--- src/rtl/bs_tx_serializer_if.sv ---
// Word-in / bit-serial-out bundle of bs_tx_serializer.
// The master is the word producer. The slave is the serializer.
interface bs_tx_serializer_if #(parameter int WIDTH = 10);
   logic [WIDTH-1:0] din;
   logic             din_valid;
   logic             din_ready;
   logic             qs;
   logic             osync;
   logic             busy;

   modport master (output din, din_valid, input din_ready, qs, osync, busy);
   modport slave  (input din, din_valid, output din_ready, qs, osync, busy);
endinterface

--- src/rtl/bs_tx_serializer.sv ---
// LSB-first serializer: 1-cycle accept-to-LSB, gapless frames via shifter + hold register, ready = hold empty.
// BS_TX_ZEROPAD_EN appends PAD zero bits per frame (frame length WIDTH+PAD instead of WIDTH).
module bs_tx_serializer #(
   parameter int WIDTH     = 10,
   parameter int LOG2WIDTH = 4,
   parameter int PAD       = 2
) (
   input  logic              clk,
   input  logic              reset,
   bs_tx_serializer_if.slave bus
);

`ifdef BS_TX_ZEROPAD_EN
   typedef enum logic [1:0] {ST_IDLE, ST_SHIFT, ST_PAD} state_t;
`else
   typedef enum logic [1:0] {ST_IDLE, ST_SHIFT} state_t;
`endif

   localparam logic [LOG2WIDTH-1:0] LAST_BIT = LOG2WIDTH'(WIDTH - 1);
`ifdef BS_TX_ZEROPAD_EN
   localparam logic [LOG2WIDTH-1:0] LAST_PAD = LOG2WIDTH'(PAD - 1);
`endif

   if ((2 ** LOG2WIDTH) < (WIDTH + PAD)) begin : g_bad_cnt_width
      $error("bs_tx_serializer: LOG2WIDTH too small for WIDTH+PAD");
   end

   state_t               state_q, state_d;
   logic [WIDTH-1:0]     sh_q, sh_d;
   logic [WIDTH-1:0]     hold_q, hold_d;
   logic                 hold_full_q, hold_full_d;
   logic [LOG2WIDTH-1:0] cnt_q, cnt_d;
   logic                 qs_q, qs_d;
   logic                 osync_q, osync_d;

   logic                 accept;
   logic                 boundary;
   logic                 start;
   logic                 start_din;
   logic [WIDTH-1:0]     src;

   assign bus.din_ready = ~hold_full_q;
   assign bus.qs        = qs_q;
   assign bus.osync     = osync_q;
   assign bus.busy      = (state_q != ST_IDLE) | hold_full_q;
   assign accept        = bus.din_valid & ~hold_full_q;

   always_ff @(posedge clk or negedge reset) begin
      if (!reset) begin
         state_q     <= ST_IDLE;
         sh_q        <= '0;
         hold_q      <= '0;
         hold_full_q <= 1'b0;
         cnt_q       <= '0;
         qs_q        <= 1'b0;
         osync_q     <= 1'b0;
      end else begin
         state_q     <= state_d;
         sh_q        <= sh_d;
         hold_q      <= hold_d;
         hold_full_q <= hold_full_d;
         cnt_q       <= cnt_d;
         qs_q        <= qs_d;
         osync_q     <= osync_d;
      end
   end

   always_comb begin
      state_d     = state_q;
      sh_d        = sh_q;
      hold_d      = hold_q;
      hold_full_d = hold_full_q;
      cnt_d       = cnt_q;
      qs_d        = 1'b0;
      osync_d     = 1'b0;
      boundary    = 1'b0;
      start       = 1'b0;
      start_din   = 1'b0;
      src         = bus.din;

      case (state_q)
         ST_IDLE: begin
            if (accept) begin
               start     = 1'b1;
               start_din = 1'b1;
            end
         end
         ST_SHIFT: begin
            if (cnt_q == LAST_BIT) begin
`ifdef BS_TX_ZEROPAD_EN
               state_d = ST_PAD;
               cnt_d   = '0;
`else
               boundary = 1'b1;
`endif
            end else begin
               qs_d  = sh_q[0];
               sh_d  = sh_q >> 1;
               cnt_d = cnt_q + 1'b1;
            end
         end
`ifdef BS_TX_ZEROPAD_EN
         ST_PAD: begin
            if (cnt_q == LAST_PAD) begin
               boundary = 1'b1;
            end else begin
               cnt_d = cnt_q + 1'b1;
            end
         end
`endif
         default: begin
            state_d = ST_IDLE;
            cnt_d   = '0;
         end
      endcase

      // Frame boundary: a waiting hold word has priority over a same-cycle bypass.
      if (boundary) begin
         if (hold_full_q) begin
            start       = 1'b1;
            src         = hold_q;
            hold_full_d = 1'b0;
         end else if (accept) begin
            start     = 1'b1;
            start_din = 1'b1;
         end else begin
            state_d = ST_IDLE;
            cnt_d   = '0;
         end
      end

      if (accept && !start_din) begin
         hold_d      = bus.din;
         hold_full_d = 1'b1;
      end

      if (start) begin
         state_d = ST_SHIFT;
         qs_d    = src[0];
         sh_d    = src >> 1;
         osync_d = 1'b1;
         cnt_d   = '0;
      end
   end

endmodule
--- src/flat_wrapper.sv ---
// flat-port wrapper written by rule: the top's interface ports become plain ports
module bs_tx_serializer_flat 
#(
   parameter int WIDTH     = 10,
   parameter int LOG2WIDTH = 4,
   parameter int PAD       = 2
)
  (clk, reset, bus_din, bus_din_valid, bus_din_ready, bus_qs, bus_osync, bus_busy);
  bs_tx_serializer_if #(.WIDTH(WIDTH)) bus_i ();
  input  logic clk;
  input  logic reset;
  input wire logic [$bits(bus_i.din)-1:0] bus_din;
  input wire logic [$bits(bus_i.din_valid)-1:0] bus_din_valid;
  output wire logic [$bits(bus_i.din_ready)-1:0] bus_din_ready;
  output wire logic [$bits(bus_i.qs)-1:0] bus_qs;
  output wire logic [$bits(bus_i.osync)-1:0] bus_osync;
  output wire logic [$bits(bus_i.busy)-1:0] bus_busy;
  assign bus_i.din = bus_din;
  assign bus_i.din_valid = bus_din_valid;
  assign bus_din_ready = bus_i.din_ready;
  assign bus_qs = bus_i.qs;
  assign bus_osync = bus_i.osync;
  assign bus_busy = bus_i.busy;
  bs_tx_serializer #(.WIDTH(WIDTH), .LOG2WIDTH(LOG2WIDTH), .PAD(PAD)) u_core (.clk(clk), .reset(reset), .bus(bus_i));
endmodule
--- config.mk ---
export PLATFORM = asap7
export DESIGN_NAME = bs_tx_serializer_flat
export DESIGN_NICKNAME = d
export VERILOG_FILES = /design/src/rtl/bs_tx_serializer_if.sv /design/src/rtl/bs_tx_serializer.sv /design/src/flat_wrapper.sv
export SDC_FILE = /design/constraint.sdc
export NUM_CORES = 1
export LEC_CHECK = 0
export BUFFER_PORTS_ARGS = -buffer_cell BUFx2_ASAP7_75t_R
export CORE_ASPECT_RATIO = 1.5
export CORE_MARGIN = 1.5
export CORE_UTILIZATION = 50
export CORNER = TC
export DETAILED_ROUTE_END_ITERATION = 10
export PLACE_DENSITY = 0.72
export SETUP_SLACK_MARGIN = 40.0
export SLEW_MARGIN = 20
export SYNTH_ARGS = -nofsm -noshare
export SYNTH_HDL_FRONTEND = slang
export SYNTH_SLANG_ARGS = --single-unit
export TNS_END_PERCENT = 20
--- constraint.sdc ---
# times in ps, capacitances in fF
create_clock -name clk -period 235 [get_ports clk]
set_input_delay 35.25 -clock clk [delete_from_list [all_inputs] [get_ports clk]]
set_output_delay 35.25 -clock clk [all_outputs]
set_load 5 [all_outputs]
Word-level counts from Yosys, hierarchy flattened
Index checks and enable logic that the tools add are counted.
{ "op_classes": {"addsub": 1, "n_mul": 0, "n_div": 0, "magnitude_cmp": 0, "n_eq_ne": 3, "shifts": 0, "mux": 31, "bitwise_logic": 3, "n_reduce_logical": 8} }
{ "ops": {"columns": ["cell", "n"], "rows": [
  ["2-to-1 mux 10 bit", 5],
  ["2-to-1 mux 4 bit", 5],
  ["2-to-1 mux 1 bit", 15],
  ["2-to-1 mux 2 bit", 5],
  ["one-hot mux 4 bit (2 select lines)", 1],
  ["nonzero test 2 bit", 3],
  ["adder 4 x 1 -> 4 bit (second input constant)", 1],
  ["equality test 4 bit (second input constant)", 1],
  ["equality test 2 x 1 -> 1 bit (second input constant)", 1],
  ["logical NOT 2 bit", 1],
  ["!= test 2 x 1 -> 1 bit (second input constant)", 1],
  ["AND reduction 2 bit", 1],
  ["OR reduction 2 bit", 1],
  ["AND 1 bit", 1],
  ["logical AND 1 bit", 1],
  ["logical NOT 1 bit", 1],
  ["inverter 1 bit", 1],
  ["OR 1 bit", 1]
]} }
{ "word_totals": {"regBits": 29, "latchBits": 0, "mem_bits_rw": 0, "mem_bits_ro": 0, "inputBits": 13, "out_inout_bits": 4, "elab_cells": 53, "memories": 0} }

Longest topological paths before layout
Gate-level depths: netlist of run 1.
{ "logic_depth": {"depth_word": 10, "mapped_depth": 5, "ltp_nobuf": 4} }

Least setup slack after synthesis of run 1
No wires, ideal clock.
{ "synth_timing": {"kind": "register to register", "start": "register u_core.hold_full_q", "end": "register u_core.sh_q[0]", "setup_ps": 19.2, "arrival_time_ps": 265.8, "t_required_ps": 215.8, "slack_ps": -50.0, "path_stages_with_launch": 6, "path_buffers": 1, "synth_period_minus_slack_ps": 285.0, "cell_sequence": "DFFASRHQNx1 -> NAND2x1 -> OA31x2 -> BUFx3 -> OA21x2 -> OA31x2"} }
{ "synth_between": {"elab_chain_len": 9, "elab_cells_between_ends": 13, "cone_classes": "eq/ne (1); mux (8); bitwise (2); reduce/logical (2)"} }
{ "synth_rtl": {"columns": ["item", "line", "source"], "rows": [
  ["start, declared", "bs_tx_serializer.sv:31", "logic hold_full_q, hold_full_d;"],
  ["start signal, assigned", "bs_tx_serializer.sv:61", "hold_full_q <= hold_full_d;"],
  ["inverter 1 bit", "bs_tx_serializer.sv:46", "assign accept = bus.din_valid & ~hold_full_q;"],
  ["AND 1 bit", "bs_tx_serializer.sv:46", null],
  ["2-to-1 mux 1 bit", "bs_tx_serializer.sv:83", "if (accept) begin"],
  ["2-to-1 mux 1 bit", "bs_tx_serializer.sv:81", "case (state_q)"],
  ["2-to-1 mux 1 bit", "bs_tx_serializer.sv:123", "end else if (accept) begin"],
  ["2-to-1 mux 1 bit", "bs_tx_serializer.sv:119", "if (hold_full_q) begin"],
  ["2-to-1 mux 1 bit", "bs_tx_serializer.sv:118", "if (boundary) begin"],
  ["!= test 2 x 1 -> 1 bit (no source line) / nonzero test 2 bit (equally long branches)", null, null],
  ["AND reduction 2 bit (no source line)", null, null],
  ["end signal, assigned", "bs_tx_serializer.sv:51", "sh_q <= '0;"],
  ["end signal, assigned", "bs_tx_serializer.sv:59", "sh_q <= sh_d;"],
  ["end, declared", "bs_tx_serializer.sv:29", "logic [WIDTH-1:0] sh_q, sh_d;"]
]} }
Parallel ways exist; a longest one is shown, timed or not.
A chain may end at the register's enable or synchronous reset.

Worst setup path after layout of run 1
{ "layout_timing": {"start": "register u_core.cnt_q[2]", "end": "register u_core.sh_q[6]"} }
{ "layout_between": {"elab_chain_len": 6, "elab_cells_between_ends": 9, "cone_classes": "eq/ne (2); mux (5); reduce/logical (2)"} }
{ "layout_rtl": {"columns": ["item", "line", "source"], "rows": [
  ["start, declared", "bs_tx_serializer.sv:32", "logic [LOG2WIDTH-1:0] cnt_q, cnt_d;"],
  ["start signal, assigned", "bs_tx_serializer.sv:62", "cnt_q <= cnt_d;"],
  ["equality test 4 bit (*)", "bs_tx_serializer.sv:89", "if (cnt_q == LAST_BIT) begin"],
  ["2-to-1 mux 1 bit", "bs_tx_serializer.sv:89", null],
  ["2-to-1 mux 1 bit", "bs_tx_serializer.sv:81", null],
  ["2-to-1 mux 1 bit", "bs_tx_serializer.sv:118", null],
  ["!= test 2 x 1 -> 1 bit (no source line) / nonzero test 2 bit (equally long branches)", null, null],
  ["AND reduction 2 bit (no source line)", null, null]
]} }
Mark *: on every way between the ends. The rest lies on a longest branch, timed or not.

==> results.toml, run 1 <==
[die]
die_x_um = 8.46
ios = 17
die-area_um2 = 94.7
die_h_um = 11.2
row_count = 29
core_area_um2 = 42.3
start_util = 0.529

[timing]
relSlewSlack = 0.647
finalSetupViolCount = 18
min_period_over_period = 1.03
slew_viol_final = 0
fmax_mhz = 4110
fin_worst_skew_ps = 5.78
min_period_ps = 243
worst_slew_pin_slew_ps = 113
final-hold-violation-count = 0
worst_slack_ps = -8.15
rsz0062_at_grt = "true"

[synth]
synth_cell_types = 27
ys_async_sr_fraction = 1.00
synth_area_per_cell_um2 = 0.149
synthFlopType = "DFFASRHQNx1"
yosysTopAreaCell = "DFFASRHQNx1"
ys_top_cells_by_count = "27 x DFFASRHQNx1, 27 x INVx1, 19 x AO21x1"
netlist_instances = 150
synth_area_leaders = "DFFASRHQNx1 46%, OA31x2 9.8%, AO21x1 7.4%, INVx1 5.3%, AO32x1 4.7%"
netlist.area_leader.share = 0.458
synth_area_um2 = 22.4
synth_warnings = 1
yosysSeqAreaShare = 0.458
synth-seq-cells = 27

[route]
avgViaCountPerCell = 5.92
drt_iter0_drc = 74
wire_per_inst_um = 1.59
finalWirelength_um = 422
ant_nets = 0
firstDrtPassIters = 2
drc_errors = 0
vias = 1576

[place]
place.gp.congestion = 0.501
dp_cells = 256
place_ws_ps = -3.94
hpwl_um = 315
io_buffer_count = 16

[worst_setup_path]
end_kind = "flop"
worstPathArrival_ps = 279
worstSetupPathType = "flop to flop"
critPathSlowestCell = "DFFASRHQNx1"
critPathLaunchType = "flop"
slowest_delay_ps = 77
critPathMaxFanout = 9
path_cells = "NAND2x2 -> OR5x1 -> NAND2x2 -> OA31x2"
cp.required_ps = 271
path_common_cell = "NAND2x2"

[power]
leakage_nw = 20.6
power_density_nw_per_um2 = 24000
ir_drop_uv = 8800
finalPower_uw = 675

[cts]
cts_sinks = 27
cts_buffer_depth = 2
h-tree-depth = 1
root_buffer = "BUFx2"
numCtsBuffers = 3
clk_latency_ps = 52
tritoncts = "built"
clkTransAtPathRegs_ps = 45

[final_layout]
final_util = 0.664
synthToLayoutAreaGrowth_pct = 25.6
instances_no_fill = 266
n_antenna_cell = 0
num-fill-cells = 206
final_nets = 222
drive_gt1_frac = 0.380

[worst_hold_path]
hold_class = "input pin to flop"

[global_routing]
track_usage = 0.0560
grt_overflow = 0
grt_max_degree = 28
grt_pass1_vias = 1526
grt_pass1_wl_um = 686

[outcome]
status = "finished, violations left"
violations = "negative setup slack"

[job]
maxCapViolCount = 0
layout make-up:
class	count	area [µm²]	area share
multi-input combinational	86	10.2	0.364
tap	58	1.69	0.0602
sequential	27	10.2	0.364
clock buffer	4	0.292	0.0104
timing repair buffer	37	3.28	0.117
inverter	27	1.18	0.0421
tie	27	1.18	0.0421
through the flow:
step	hold slack, ps	instance area [µm²]	setup TNS (ps)
after global routing	7.98	28.1	-185
after global placement	57.5	26.9	-0.472
after floorplan	14.1	23.6	-381
after detailed placement	57.6	26.9	-25.0
after CTS	0.814	27.8	-58.4
final	8.12	28.1	-82.3
cells by family (layout without fill, tap and decap cells):
kind of cell | after synthesis | in the layout | synth area share
other | 1 | 27 | 0.00196
xor gates and xnor gates | 2 | 2 | 0.0143
DFF | 27 | 27 | 0.458
AOI/OAI and AO/OA | 56 | 56 | 0.312
buffers and inverters | 36 | 68 | 0.0945
and+or+nand+nor | 28 | 28 | 0.120
cell usage in the layout (no fill, tap or decap):
| cell | instances |
|---|---|
| BUFx6f | 5 |
| NOR2x1 | 2 |
| OR3x1 | 3 |
| DFFASRHQNx1 | 27 |
| OR5x1 | 1 |
| NOR3x2 | 1 |
| BUFx3 | 15 |
| OA21x2 | 10 |
| AO32x1 | 9 |
| OAI21x1 | 2 |
| INVx1 | 27 |
| AOI21x1 | 1 |
| AO31x2 | 1 |
| NAND2x1 | 1 |
| TIEHIx1 | 27 |
| BUFx2 | 21 |
| AO21x1 | 19 |
| AND2x2 | 3 |
| OA31x2 | 10 |
| OA211x2 | 4 |
| NAND2x2 | 4 |
| XOR2x2 | 1 |
| AND3x1 | 9 |
| OR2x2 | 3 |
| OR4x1 | 1 |
| XNOR2x2 | 1 |
worst max-delay path: cells and delay by family (launching register included):
family          cells  cell delay, ps
flops               1              77
simple gates        3             111
compound gates      1              38
registers in the layout, indices dropped and copies added, names as in the netlist:
register,cells
u_core.hold_q,10
u_core.sh_q,9
u_core.cnt_q,4
u_core.bus.osync,1
u_core.bus.qs,1
u_core.hold_full_q,1
u_core.state_q,1
repair_timing:
item                       in CTS  in global routing
hold endpoints to repair       27                  2
setup endpoints to repair      29                 29
pin swaps                      14                 12
resized for setup               9                  0
setup buffers                   2                  1
hold buffers                    1                  2
path summary, 6_finish.rpt:
path / endpoint / start / slack (ps) / cells after the start
max: u_core.sh_q[6] / u_core.cnt_q[2] / -8 / 4
min in group asynchronous: u_core.hold_q[8] / reset / 8 / 2
max in group asynchronous: u_core.sh_q[5] / reset / 197 / 2
min reg2reg: u_core.hold_q[9] / u_core.hold_q[9] / 56 / 1
max reg2reg: u_core.sh_q[6] / u_core.cnt_q[2] / -8 / 4
min: u_core.hold_q[8] / bus_din[8] / 8 / 3
routing by layer:
| metal | part of all wire | GRT usage | wire [µm] | vias up |
|---|---|---|---|---|
| M7 | 0 | 0 | 0 | - |
| M6 | 0 | 0 | 0 | 0 |
| M5 | 0.021 | 0.0144 | 9 | 0 |
| M4 | 0.090 | 0.0134 | 38 | 12 |
| M3 | 0.55 | 0.128 | 232 | 77 |
| M2 | 0.33 | 0.112 | 141 | 880 |
| M1 | - | - | - | 607 |
where the power goes:
part           internal (mW)  switching, mW
clock                 0.0175         0.0395
combinational          0.198          0.184
sequential             0.208         0.0276
Note: power is estimated with default switching activity, not from simulation.
==> run 2: changes to the inputs <==
--- a/config.mk
+++ b/config.mk
@@ -7,11 +7,11 @@
 export LEC_CHECK = 0
 export BUFFER_PORTS_ARGS = -buffer_cell BUFx2_ASAP7_75t_R
 export CORE_ASPECT_RATIO = 1.5
-export CORE_MARGIN = 1.5
-export CORE_UTILIZATION = 50
+export CORE_MARGIN = 1.2
+export CORE_UTILIZATION = 45
 export CORNER = TC
 export DETAILED_ROUTE_END_ITERATION = 10
-export PLACE_DENSITY = 0.72
+export PLACE_DENSITY = 0.66
 export SETUP_SLACK_MARGIN = 40.0
 export SLEW_MARGIN = 20
 export SYNTH_ARGS = -nofsm -noshare
==> run 2 against run 1 <==
Net effect:
- the flow still finishes with violations (negative setup slack)
- via count rose by 1.8%
- worst setup slack got worse by 3.2 ps
- hold slack got worse by 4.4 ps
- global-route usage rose by 0.53 points
- sequential share of layout area fell by 0.81 points
- sequential cell count did not move
- final cell count rose by 2.6%
- power rose by 3.2%
- clock skew fell by 0.96 ps
- count of clock-buffer cells in the layout did not move
- clock power barely moved
- largest cell class is now multi-input gates
==> results.toml, run 2 (same netlist as run 1, synthesis figures left out) <==
[timing]
worst_slew_pin_slew_ps = 117
fin_setup_tns_ps = -54.5
worst_slack_ps = -11.3
fmax_mhz = 4060
fin_worst_skew_ps = 4.82
final-hold-violation-count = 0
relSlewSlack = 0.634
rsz0062_at_grt = "true"
slew_viol_final = 0
min_period_over_period = 1.05
finalSetupViolCount = 17
min_period_ps = 246

[worst_setup_path]
worstSetupPathType = "flop to primary output"
critPathLaunchType = "flop"
worstPathArrival_ps = 211
end_kind = "primary output"
cp.required_ps = 200
critPathMaxFanout = 5

[global_routing]
track_usage = 0.0614
grt_overflow = 0
use_m3 = 0.142
use_m2 = 0.122
busiest_layer = "M3"
use_m4 = 0.0149
grt_pass1_wl_um = 735
grt_max_degree = 28
grt_pass1_vias = 1600

[cts]
clkTransAtPathRegs_ps = 44
h-tree-depth = 1
root_buffer = "BUFx2"
clk_latency_ps = 51
tritoncts = "built"
cts_sinks = 27
numCtsBuffers = 3
cts_buffer_depth = 2

[final_layout]
final_util = 0.605
reg.largest.list = "u_core.hold_q: 10 flops, u_core.sh_q: 9 flops, u_core.cnt_q: 4 flops"
synthToLayoutAreaGrowth_pct = 28.4
n_antenna_cell = 0
largest_reg_flops = 10
instances_no_fill = 273
final_nets = 225
fin_area_um2 = 28.7
drive_gt1_frac = 0.393
top_register = "u_core.hold_q"
layout_common_cells = "27 x DFFASRHQNx1, 27 x TIEHIx1, 26 x INVx1"

[die]
die_x_um = 8.16
die-area_um2 = 90.0
start_util = 0.471
die_h_um = 11.0
ios = 17
core_area_um2 = 47.5
row_count = 31

[power]
leakage_nw = 20.9
power_density_nw_per_um2 = 24200
finalPower_uw = 696
ir_drop_uv = 9170

[job]
maxCapViolCount = 0

[route]
avgViaCountPerCell = 5.88
vias = 1604
drt_iter0_drc = 28
firstDrtPassIters = 4
wire_per_inst_um = 1.58
finalWirelength_um = 432
drc_errors = 0
ant_nets = 0

[outcome]
status = "finished, violations left"
violations = "negative setup slack"

[place]
io_buffer_count = 16
hpwl_um = 317
placed_cell_area_um2 = 27.1
dp_cells = 261
place.gp.congestion = 0.453

[worst_hold_path]
hold_class = "input pin to flop"
run 2: path summary, 6_finish.rpt:
check | start | end | slack [ps] | cells past startpoint
setup / recovery | u_core.hold_full_q | bus_busy | -11 | 4
hold / removal | bus_din_valid | u_core.hold_full_q | 4 | 2
setup reg to reg | u_core.cnt_q[0] | u_core.sh_q[7] | -7 | 4
hold reg to reg | u_core.hold_q[9] | u_core.hold_q[9] | 56 | 1
max in group asynchronous | reset | u_core.sh_q[4] | 196 | 2
min in group asynchronous | reset | u_core.hold_q[1] | 10 | 2
run 2: worst max-delay path, stage by stage (launching register included):
cell         delay [ps]
DFFASRHQNx1          80
BUFx3                30
NAND2x2              12
BUFx6f               19
BUFx6f               18
run 2: timing repair:
action | in CTS | in global routing
gates resized for setup | 9 | 5
hold endpoints to repair | 28 | 0
pin swaps | 17 | 13
gates cloned | 2 | 0
setup endpoints to repair | 29 | 31
setup buffers | 3 | 1
hold buffers | 2 | 0
run 2: area by class of cell:
cell class                      instances  area [µm²]
Sequential cell                        27        10.2
Inverter                               27        1.20
Multi-Input combinational cell         88        10.6
Tap cell                               62        1.81
Tie cell                               27        1.18
Timing Repair Buffer                   38        3.40
Clock buffer                            4       0.292
Fill cell                             265        18.7
run 2: per-stage QoR:
step | hold WS (ps) | setup slack (ps)
finish | 3.70 | -11.3
global route | 1.70 | -19.7
CTS | 3.48 | -11.7
detailed placement | 57.8 | -7.87
global placement | 58.4 | -4.02
floorplan | 14.1 | -28.6
run 2: where the power goes:
part	internal [mW]	leakage [nW]	switching, mW
registers	0.208	4.55	0.0273
clock network	0.0175	0.273	0.0395
logic	0.209	16.1	0.195
total	0.435	20.9	0.262
run 2: per-layer routing:
layer | wire (µm) | vias to the layer above
M6 | 0 | 0
M2 | 140 | 898
M4 | 41 | 10
M7 | 0 | -
M3 | 241 | 80
M1 | - | 616
M5 | 8 | 0
